### src/rtl/seq_dpa.sv
// Sequential chunked add/sub: N/W cycles from accept to out_valid, result held until out_ready.
// in_ready only while idle; optional accumulator feedback with SEQ_DPA_ACCUM_EN.
module seq_dpa #(
  parameter int N = 64,
  parameter int W = 16
) (
  input  logic         clk,
  input  logic         rst,
  input  logic [N-1:0] a,
  input  logic [N-1:0] b,
  input  logic         cin,
  input  logic         sub,
  input  logic         signed_en,
  input  logic         in_valid,
  output logic         in_ready,
  output logic         out_valid,
  input  logic         out_ready,
`ifdef SEQ_DPA_ACCUM_EN
  input  logic         acc_en,
  input  logic         acc_clr,
`endif
  output logic [N-1:0] final_sum,
  output logic         cout,
  output logic         negative_flag,
  output logic         overflow_flag,
  output logic         zero_flag
);

  localparam int NCH = N / W;
  localparam int KW  = (NCH > 1) ? $clog2(NCH) : 1;

  typedef enum logic [1:0] {IDLE, RUN, DONE} state_t;

  state_t         state, state_nxt;
  logic [N-1:0]   a_q, b_q, raw_sum;
  logic           carry_q, c_msb_q, sub_q, signed_q;
  logic [KW-1:0]  k_q;
  logic           accept, handshake, last_chunk;
  logic [N-1:0]   a_sel;
  logic [W-1:0]   a_ch, b_ch;
  logic [W:0]     ch_sum;
  logic [W-1:0]   low_sum;
  int             base;

  assign accept     = in_valid && in_ready;
  assign handshake  = out_valid && out_ready;
  assign last_chunk = (k_q == KW'(NCH - 1));

`ifdef SEQ_DPA_ACCUM_EN
  logic [N-1:0] acc_q;

  assign a_sel = acc_en ? acc_q : a;

  always_ff @(posedge clk) begin
    if (rst || acc_clr)
      acc_q <= '0;
    else if (handshake)
      acc_q <= raw_sum;
  end
`else
  assign a_sel = a;
`endif

  always_ff @(posedge clk) begin
    if (rst)
      state <= IDLE;
    else
      state <= state_nxt;
  end

  always_comb begin
    state_nxt = state;
    case (state)
      IDLE:    if (accept) state_nxt = RUN;
      RUN:     if (last_chunk) state_nxt = DONE;
      DONE:    if (handshake) state_nxt = IDLE;
      default: state_nxt = IDLE;
    endcase
  end

  always_comb begin
    in_ready  = 1'b0;
    out_valid = 1'b0;
    case (state)
      IDLE:    in_ready  = 1'b1;
      DONE:    out_valid = 1'b1;
      default: ;
    endcase
  end

  assign base = int'(k_q) * W;
  assign a_ch = a_q[base +: W];
  assign b_ch = b_q[base +: W];
  assign ch_sum  = {1'b0, a_ch} + {1'b0, b_ch} + {{W{1'b0}}, carry_q};
  // Same chunk without its top bit: bit W-1 is the carry into that top bit.
  assign low_sum = {1'b0, a_ch[W-2:0]} + {1'b0, b_ch[W-2:0]} + {{(W-1){1'b0}}, carry_q};

  always_ff @(posedge clk) begin
    if (rst) begin
      a_q      <= '0;
      b_q      <= '0;
      raw_sum  <= '0;
      carry_q  <= 1'b0;
      c_msb_q  <= 1'b0;
      sub_q    <= 1'b0;
      signed_q <= 1'b0;
      k_q      <= '0;
    end else if (accept) begin
      a_q      <= a_sel;
      b_q      <= sub ? ~b : b;
      carry_q  <= sub ? 1'b1 : cin;
      sub_q    <= sub;
      signed_q <= signed_en;
      k_q      <= '0;
    end else if (state == RUN) begin
      raw_sum[base +: W] <= ch_sum[W-1:0];
      carry_q            <= ch_sum[W];
      if (last_chunk) begin
        c_msb_q <= low_sum[W-1];
        k_q     <= '0;
      end else begin
        k_q     <= k_q + 1'b1;
      end
    end
  end

  assign final_sum     = (signed_q && raw_sum[N-1]) ? (~raw_sum + N'(1)) : raw_sum;
  assign cout          = carry_q;
  assign negative_flag = signed_q & raw_sum[N-1];
  assign overflow_flag = signed_q ? (c_msb_q ^ carry_q) : (sub_q ? ~carry_q : carry_q);
  assign zero_flag     = (final_sum == '0);

endmodule
### config.mk
export PLATFORM = ihp-sg13g2
export DESIGN_NAME = seq_dpa
export DESIGN_NICKNAME = d
export VERILOG_FILES = /design/src/rtl/seq_dpa.sv
export SDC_FILE = /design/constraint.sdc
export NUM_CORES = 1
export LEC_CHECK = 0
export BUFFER_PORTS_ARGS = -buffer_cell sg13g2_buf_2
export CAP_MARGIN = 15
export CORE_MARGIN = 17
export CORE_UTILIZATION = 35
export DETAILED_ROUTE_END_ITERATION = 7
export PLACE_DENSITY = 0.65
export SLEW_MARGIN = 40
export SYNTH_ARGS = -nofsm -noshare
export SYNTH_HDL_FRONTEND = slang
export SYNTH_SLANG_ARGS = --single-unit
### constraint.sdc
create_clock -name clk -period 3.2 [get_ports clk]
set_input_delay 0.64 -clock clk [delete_from_list [all_inputs] [get_ports clk]]
set_output_delay 0.64 -clock clk [all_outputs]
set_load 0.01 [all_outputs]
Word-level counts from Yosys, hierarchy flattened:

Index checks and enable logic that the tools add are counted.

* add/subtract/negate cells: 7
* equality and inequality tests: 6
* shift operators: 4
* multiplexer cells: 15
* bitwise operators: 6
* reductions and logical operators: 10

Operators with widths (count)
* $mux 64: 2
* $not 64->64: 2
* $shiftx 64x7->16: 2
* $add 64x1->64 const B: 1
* $bwmux 64: 1
* $logic_not 64->1: 1
* $shift 16x33->64 const A: 1
* $shiftx 16x33->64: 1
* $neg 6->33: 1
* $add 16x16->17: 1
* $add 17x1->17: 1
* $add 15x15->16: 1
* $add 16x1->16: 1
* $mux 2: 4
* $mux 1: 7
* $ne 2x2->1 const B: 3
* $pmux 2 s3: 1
* $reduce_and 3->1: 2
* $eq 2x2->1 const B: 2
* $logic_and 1x1->1: 3
* $add 2x1->2 const B: 1
* $eq 2x1->1 const B: 1
* $logic_not 2->1: 1
* $not 1->1: 2
* 5 further kinds: 5

* flip-flop bits (word level): 200
* input bits: 135
* output and inout port bits: 70
* word-level logic and storage cells: 57

Longest topological paths before layout:

Gate-level depths: netlist of run 1.

* depth in word-level cells: 5
* depth in mapped cells: 15
* depth with buffers taken out: 10

Least setup slack after synthesis of run 1:

OpenSTA, ideal clock, no wires.

* path kind: register -> output
* start: register raw_sum[0]
* end: output port zero_flag
* arrival time: 1986 ps
* path slack: 574 ps
* cell stages (with the launch flop): 13
* cells stage by stage: dfrbpq_1 nor4_2 and4_1 and4_1 buf_2 nand3_1 buf_2 or4_1 o21ai_1 xnor2_1 nor4_1 nand3_1 nor4_1

* longest elaborated chain between the ends: 4

Ends and longest elaborated chain
* start, declared: RTL line 35 `logic [N-1:0] a_q, b_q, raw_sum;`
* start signal, assigned by index: RTL line 116 `raw_sum[base +: W] <= ch_sum[W-1:0];`
* $not 64->64: RTL line 127 `assign final_sum = (signed_q && raw_sum[N-1]) ? (~raw_sum + N'(1)) : raw_sum;`
* $add 64x1->64: RTL line 127
* $mux 64: RTL line 127
* named net final_sum[62]: RTL line 22 `output logic [N-1:0] final_sum,`
* $logic_not 64->1: RTL line 131 `assign zero_flag = (final_sum == '0);`
* end, declared: RTL line 26 `output logic zero_flag`

The timed path passes the listed nets, and every way through them passes these cells.

Worst setup path after layout of run 1:

* start: register raw_sum[24]
* end: output port zero_flag

* longest elaborated chain between the ends: 4

Ends and longest elaborated chain (RTL line)
* $not 64->64: 127
* $add 64x1->64: 127
* $mux 64 (*): 127
* $logic_not 64->1 (*): 131

Every way passes the cells marked *; elsewhere a longest branch is shown, timed or not.

==> results of run 1 <==
## tightest hold or removal path, delay by kind of cell (launching register included)
kind	cells	cell delay, ns
AOI/OAI and AO/OA	1	0.05
and+or+nand+nor	1	0.04
DFF	1	0.17
## cell usage in the layout (no fill, tap or decap), drive strengths merged, types with 4 or more instances in the layout
| cell | n |
|---|---|
| dfrbpq | 200 |
| and2 | 17 |
| and3 | 6 |
| nor4 | 11 |
| mux2 | 5 |
| nor3 | 107 |
| inv | 32 |
| mux4 | 32 |
| a221oi | 6 |
| a21o | 6 |
| nand4 | 4 |
| nand3 | 12 |
| or3 | 4 |
| xor2 | 98 |
| a21oi | 142 |
| nor2 | 215 |
| or4 | 5 |
| tiehi | 200 |
| o21ai | 51 |
| xnor2 | 60 |
| nand2b | 14 |
| or2 | 7 |
| buf | 402 |
| nand2 | 225 |
## worst paths after layout
path,slack [ns],end,cells past startpoint
setup / recovery,0.12,zero_flag,14
hold / removal,0.30,a_q[36],2
hold reg to reg,0.30,a_q[36],2
setup reg to reg,0.39,raw_sum[31],12
## layer usage
metal | global-route usage | part of all wire
Metal2 | 0.198 | 0.53
Metal3 | 0.137 | 0.46
Metal4 | 0.000378 | 0.013
Metal5 | 0 | 0.00099
## kinds of logic (layout without fill, tap and decap cells)
kind of cell | Yosys count | in the layout | synth area share
xor+xnor | 158 | 158 | 0.107
other cells | 1 | 200 | 0.000337
flops | 200 | 200 | 0.455
mux | 37 | 37 | 0.0609
simple gates | 633 | 633 | 0.238
compound gates | 208 | 208 | 0.0908
buf+inv | 130 | 434 | 0.0482
## final cells by class
class | instances | share of cell area
sequential | 200 | 0.368
clock inverter | 8 | 0.00163
multi-input combinational | 1036 | 0.403
clock buffer | 49 | 0.0565
timing repair buffer | 353 | 0.111
inverter | 24 | 0.00490
tie | 200 | 0.0545
## synth_stat cells, types with 14 or more instances
cell type	n	share of area
o21ai_1	51	0.022
xnor2_1	60	0.040
xor2_1	98	0.066
nor3_1	103	0.043
nor2_1	215	0.073
inv_1	24	0.0061
mux4_1	32	0.057
and2_1	17	0.0072
a21oi_1	141	0.059
nand2_1	225	0.076
nand2b_1	14	0.0059
dfrbpq_1	200	0.46
buf_1	93	0.031
## power breakdown
| group | switching, mW | total [mW] | internal, mW |
|---|---|---|---|
| Combinational | 0.470 | 0.806 | 0.336 |
| Sequential | 0.0587 | 3.61 | 3.55 |
| Clock | 0.807 | 2.30 | 1.49 |
| Total | 1.34 | 6.72 | 5.38 |
## flip-flops by register name (all words and copies together), names as in the netlist
| signal | flops |
|---|---|
| signed_q | 1 |
| sub_q | 1 |
| state | 2 |
| b_q | 64 |
| k_q | 2 |
| c_msb_q | 1 |
| raw_sum | 64 |
| a_q | 64 |
| cout | 1 |
## timing repair
item	in CTS	in global routing
resized for setup	4	14
gates cloned	0	0
setup endpoints to repair	2	1
setup buffers	3	19
hold buffers	0	0
pin swaps	4	23
==> run metrics, run 1 <==
Max Buffers Root-to-Sink=3; DP HPWL=40800 microns; GP Congestion=0.558; Slew Limit Fails=0; Worst setup startpoint=raw_sum[24]; n_diodes=0; DRT Wirelength=50700 microns; Design Power=6.72 mW; Top Family by Delay on Critical Path=simple AND/OR/NAND/NOR gates; clk root buf=buf_8; CP max-delay cell=or4_1; Initial Utilization=0.354; die height=282 microns; Worst Setup Path Type=register to output port; peak supply drop=7.23 mV; Seq cells post-synth=200; CTS tree=done; Slew headroom=0.778; Final ANT Viol Nets=0; WHS=0.300 ns; # Taps=0; full die area=79500 sq um; Initial DRC Count=583; status=finished, violations left; Cell Pwr Density=252 nW/um^2; wire length on Metal2=26700 microns; DRC=0; Util after Layout=0.439; RSZ-0062 raised after global routing=yes; dominant synthesized flop cell=dfrbpq_1; vias per cell=5.58; layout cell share with drive strength beyond 1=0.152; Final WS setup=0.122 ns; Num Clock Sinks=200; Finished Layout Cells=1870; Clock Skews=0.0144 ns; drt pass-1 iters=4; critical path, cell by cell=or4_1 > nor4_2 > and4_1 > nand3_1 > buf_4 > buf_8 > nor4_2 > buf_2 > buf_1 > nor2_1 > nor3_1 > o21ai_1 > nor4_2 > buf_2; vias in the first global route=11000; Mapped Cells=1367; cell repeated most along the worst path=nor4_2; sequential fraction of the synthesis area=0.455; CP Capture Type=output port; final number of setup-violating endpoints=0; core area=60700 sq um; FILL cells=3782; hold_sp=a_q[36]; failing checks=fanout limit; Post-Place Cells=1791; synth warn=1; WL/cell=27.1 microns; first-pass GRT wire length=76200 microns; min Tclk post-route=3.08 ns; die width=282 microns; Reg area=9810 sq um; Mapped Area=21500 sq um; GR Overflow Total=0; Nets=1999; Clk pin slew, worst setup/hold paths=0.03 ns; CTS H-tree lvls=5; DR WL Metal3=23300 microns; distinct cell type count after synthesis=36; leakage power=2240 nW; Finished Cell Area=26600 sq um; Fin Setup TNS=0 ns; Post-Place Worst Slack=0.164 ns; class of the worst hold path=register to register; row count=65; slowest cell delay on critical path=0.23 ns; overall routing resource usage=0.0822; antenna violations before repair=0; PortBufs=204; Multi-input gate area=10700 sq um; Worst Path Required=2.56 ns; MaxCap Viol Count=0; TritonCTS buffer count=49; Critical Path Source Type=register; Worst-Skew Late Latency=0.38 ns; Avg Inst Size Synth=15.7 sq um; final period utilization=0.962; count of final hold-check violations=0; largest net degree at the start of global routing=17; WL Metal4=664 microns; Fmax=325 MHz; P&R area growth vs syn=23.8%; CP Buf/Inv Count=5; max-fanout violation count=1; via count=10400; crit path max fanout=7; placed cell area=24800 sq um; Worst Tran Pin Value=0.557 ns; Worst EP arrival=2.44 ns; R2R Path Start=k_q[0]; # IOs=205
Power figures use the tool's default switching activity.
==> run 2: changes to the inputs <==
- GPL_TIMING_DRIVEN: not set -> 0
- SKIP_LAST_GASP: not set -> 1
==> run 2 against run 1 <==
Largest power group unchanged. Combinational power rose by 9.8%. Sequential share of layout area shrank 0.97 points. The flow still finishes with violations (fanout limit). Critical path depth rose by 6.
==> run metrics, run 2 (synthesized netlist as in run 1, its figures left out) <==
max-fanout violation count=1; WL/cell=29.3 microns; Post-Place Worst Slack=-0.548 ns; # Taps=0; Fmax=317 MHz; class of the worst hold path=register to register; first-pass GRT wire length=84000 microns; P&R area growth vs syn=27.2%; die height=282 microns; Critical Path Source Type=register; placed cell area=25400 sq um; row count=65; Worst EP arrival=2.51 ns; Reg area=9810 sq um; Worst Path Required=2.56 ns; status=finished, violations left; Fin Setup TNS=0 ns; vias in the first global route=11500; GR Overflow Total=0; Initial DRC Count=597; via count=11000; GP Congestion=0.552; failing checks=fanout limit; layout cell share with drive strength beyond 1=0.151; Multi-input gate area=10700 sq um; Worst Setup Path Type=register to output port; min Tclk post-route=3.15 ns; Worst Tran Pin Value=0.529 ns; count of final hold-check violations=0; Top Metal Used=Metal5; commonest non-fill, non-tap cell in the layout=nand2_1; Hold-fix buffers, CTS=0; DP HPWL=46700 microns; vias per cell=5.62; CP Capture Type=output port; drt pass-1 iters=5; leakage power=2210 nW; Initial Utilization=0.354; antenna violations before repair=0; FILL cells=3697; final period utilization=0.984; Slew headroom=0.789; DRT Wirelength=57100 microns; Nets=2079; core area=60700 sq um; n_diodes=0; Post-Place Cells=1851; DRC=0; wire length on Metal2=28600 microns; Finished Layout Cells=1950; Final WS setup=0.0497 ns; die width=282 microns; slowest cell delay on critical path=0.24 ns; overall routing resource usage=0.0934; largest net degree at the start of global routing=17; WHS=0.297 ns; cell repeated most along the worst path=buf_1; Top Registers=a_q x64, b_q x64, raw_sum x64; # IOs=205; final number of setup-violating endpoints=0; peak supply drop=23.4 mV; MaxCap Viol Count=0; clk root buf=buf_8; Clk pin slew, worst setup/hold paths=0.03 ns; CTS H-tree lvls=5; CTS tree=done; Max Buffers Root-to-Sink=3; CP max-delay cell=or4_1; WL Metal4=2260 microns; PortBufs=202; TritonCTS buffer count=49; Finished Cell Area=27400 sq um; critical path, cell by cell=or4_1 > nor4_2 > and4_1 > buf_1 > buf_1 > buf_1 > buf_1 > buf_1 > buf_1 > buf_1 > buf_1 > buf_1 > buf_1 > buf_1 > buf_1 > nand2_1 > nor3_1 > nor2_1 > xor2_1 > buf_2; Num Clock Sinks=200; Cell Pwr Density=248 nW/um^2; DR WL Metal3=26200 microns; Worst-Skew Late Latency=0.38 ns; Final ANT Viol Nets=0; RSZ-0062 raised after global routing=yes; full die area=79500 sq um; Slew Limit Fails=0; Clock Skews=0.0126 ns; crit path max fanout=6; most frequent cells in the layout=nand2_1 (225), nor2_1 (215), buf_2 (215), buf_1 (209), tiehi (200)
-- run 2: cell types whose count changed in the layout (fill, tap and decap cells not counted), sizes merged --
cell / delta
buf: +80
-- run 2: worst paths after layout --
check	cells after the start	start	to	slack [ns]
worst min register to register	2	a_q[24]	a_q[24]	0.30
worst max-delay path	20	raw_sum[24]	final_sum[41]	0.05
worst max register to register	17	k_q[0]	raw_sum[31]	0.11
worst min-delay path	2	a_q[24]	a_q[24]	0.30
-- run 2: per-stage QoR --
stage	util	power, mW
global route	0.451	7.02
floorplan	-	4.14
CTS	0.447	6.76
global placement	0.408	4.41
finish	0.451	6.80
detailed placement	0.418	4.46
-- run 2: routing by layer --
metal / up-vias / GRT usage
Metal1: 5718 / -
Metal2: 4969 / 0.222
Metal3: 262 / 0.154
Metal4: 2 / 0.00573
Metal5: - / 0
-- run 2: where the power goes --
group,total [mW],switching [mW],internal (mW)
clock network,2.30,0.801,1.49
registers,3.62,0.0620,3.55
logic,0.885,0.509,0.376
total,6.80,1.37,5.42
-- run 2: worst max-delay path: cells and delay by family (launching register included) --
| family | cells | cell delay [ns] |
|---|---|---|
| XOR/XNOR | 1 | 0.11 |
| buffers and inverters | 13 | 0.90 |
| flip-flops | 1 | 0.19 |
| AND/OR/NAND/NOR | 6 | 0.94 |
-- run 2: what timing repair did --
item | CTS | global route
endpoints found under the hold margin | 0 | 0
setup buffers | 14 | 27
gates resized for setup | 16 | 8
setup endpoints to repair | 66 | 43
pin swaps | 16 | 12
-- run 2: layout make-up --
class	count	area share
repair buffers	327	0.101
inverters	24	0.00477
tie cells	200	0.0530
multi-input cells	1036	0.392
clock inverters	8	0.00159
clock buffers	49	0.0550
flip-flops and latches	200	0.358
plain buffers	106	0.0336
==> run 3: changes to the inputs <==
- clock period: 3.2 -> 3.33 ns (I/O delays scaled with it)
==> run 3 against run 2 <==
Critical path type unchanged. Clock power decreased by 4%. Utilization decreased by 0.25 points. Critical path depth decreased by 7. Via count decreased by 0.53%. Largest cell class unchanged. Global-route usage about the same. Non-clock buffer count decreased by 23. The flow still finishes with violations (fanout limit).
==> run metrics, run 3 (synthesized netlist as in run 1, its figures left out) <==
TritonCTS buffer count=49; Clock Skews=0.0132 ns; placed cell area=25400 sq um; CP Capture Type=output port; Critical Path Source Type=register; DRC=0; Clk pin slew, worst setup/hold paths=0.03 ns; peak supply drop=22.5 mV; Worst Setup Path Type=register to output port; crit path max fanout=7; full die area=79500 sq um; drt pass-1 iters=5; Max Buffers Root-to-Sink=3; largest net degree at the start of global routing=17; count of final hold-check violations=0; leakage power=2220 nW; # Taps=0; RSZ-0062 raised after global routing=yes; MaxCap Viol Count=0; die width=282 microns; most frequent cells in the layout=nand2_1 (225), nor2_1 (215), buf_2 (212), tiehi (200), dfrbpq_1 (194); Slew headroom=0.798; Hold-fix buffers, CTS=0; Fin Setup TNS=0 ns; failing checks=fanout limit; first-pass GRT wire length=83600 microns; die height=282 microns; CTS tree=done; Fmax=312 MHz; clk root buf=buf_8; min Tclk post-route=3.20 ns; DP HPWL=46700 microns; DRT Wirelength=56800 microns; core area=60700 sq um; n_diodes=0; class of the worst hold path=register to register; max-fanout violation count=1; via count=10900; Initial Utilization=0.354; P&R area growth vs syn=26.5%; Top Registers=a_q x64, b_q x64, raw_sum x64; Final WS setup=0.126 ns; GR Overflow Total=0; Initial DRC Count=557; Finished Cell Area=27200 sq um; antenna violations before repair=0; Cell Pwr Density=239 nW/um^2; # IOs=205; Final ANT Viol Nets=0; PortBufs=202; vias per cell=5.65; Worst-Skew Late Latency=0.38 ns; final number of setup-violating endpoints=0; vias in the first global route=11400; CTS H-tree lvls=5; Slew Limit Fails=0; GP Congestion=0.552; layout cell share with drive strength beyond 1=0.152; Worst setup startpoint=raw_sum[24]; Post-Place Worst Slack=-0.418 ns; Worst EP arrival=2.54 ns; R2R Path Start=k_q[0]; final period utilization=0.962; Num Clock Sinks=200; overall routing resource usage=0.0930; status=finished, violations left; Nets=2056; Worst Tran Pin Value=0.507 ns; R2R Path End=raw_sum[31]; flop2flop setup slack=0.18 ns; R2R cell count=18; FILL cells=3713; WL/cell=29.5 microns; commonest non-fill, non-tap cell in the layout=nand2_1; crit path capture=zero_flag; row count=65; Worst Path Required=2.66 ns
run 3: cell types whose count changed in the layout (fill, tap and decap cells not counted):
cell	previous run	this run
nor4_2	7	8
buf_2	215	212
nor4_1	4	3
buf_8	37	38
buf_4	3	2
buf_1	209	189
run 3: what timing repair did:
| item | CTS | global route |
|---|---|---|
| endpoints found under the setup margin | 54 | 15 |
| gates cloned | 0 | 0 |
| resized for setup | 7 | 14 |
| endpoints found under the hold margin | 0 | 0 |
| setup buffers | 5 | 12 |
| pin swaps | 5 | 15 |
run 3: area by class of cell:
| cell class | count | area (sq um) | area share |
|---|---|---|---|
| Buffer | 106 | 920 | 0.0338 |
| Inverter | 24 | 131 | 0.00480 |
| Clock buffer | 49 | 1500 | 0.0553 |
| Clock inverter | 8 | 43.5 | 0.00160 |
| Multi-Input combinational cell | 1036 | 10700 | 0.395 |
| Tie cell | 200 | 1450 | 0.0533 |
| Timing Repair Buffer | 304 | 2610 | 0.0960 |
| Sequential cell | 200 | 9810 | 0.360 |
run 3: how the worst min path moves through the flow:
stage / start / depth (start not counted) / endpoint / slack, ns
2_1_floorplan: a_q[16] / 2 / a_q[16] / 0.28
3_3_place_gp: a_q[29] / 2 / a_q[29] / 0.29
3_5_place_dp: a_q[47] / 2 / a_q[47] / 0.29
4_1_cts: a_q[47] / 2 / a_q[47] / 0.30
5_1_grt: a_q[47] / 2 / a_q[47] / 0.31
6_report: a_q[48] / 2 / a_q[48] / 0.30
run 3: layer usage:
| layer | GRT usage | routed length [microns] |
|---|---|---|
| Metal3 | 0.154 | 26100 |
| Metal2 | 0.220 | 28500 |
| Metal4 | 0.00573 | 2110 |
| Metal5 | 0 | 62 |
run 3: report_power, final:
group,total [mW],switching (mW),internal (mW)
Sequential,3.48,0.0609,3.41
Clock,2.21,0.774,1.44
Combinational,0.822,0.476,0.345
run 3: per-stage QoR:
stage	utilization	instances	total power, mW	hold WS [ns]
final	0.448	1927	6.51	0.297
after CTS	0.445	1913	6.48	0.297
after detailed placement	0.418	1851	4.29	0.288
after global routing	0.448	1927	6.71	0.314
after floorplan	-	1566	3.98	0.277
after global placement	0.408	1768	4.24	0.285
run 3: critical path, stage by stage (launching register included):
cell and delay, ns:
dfrbpq_2 0.19, or4_1 0.24, nor4_2 0.21, and4_1 0.23
nand3_1 0.13, buf_2 0.13, buf_8 0.08, or4_1 0.20
o21ai_1 0.11, xnor2_1 0.13, nor4_2 0.18, nand3_1 0.12
nor4_2 0.10, buf_2 0.11
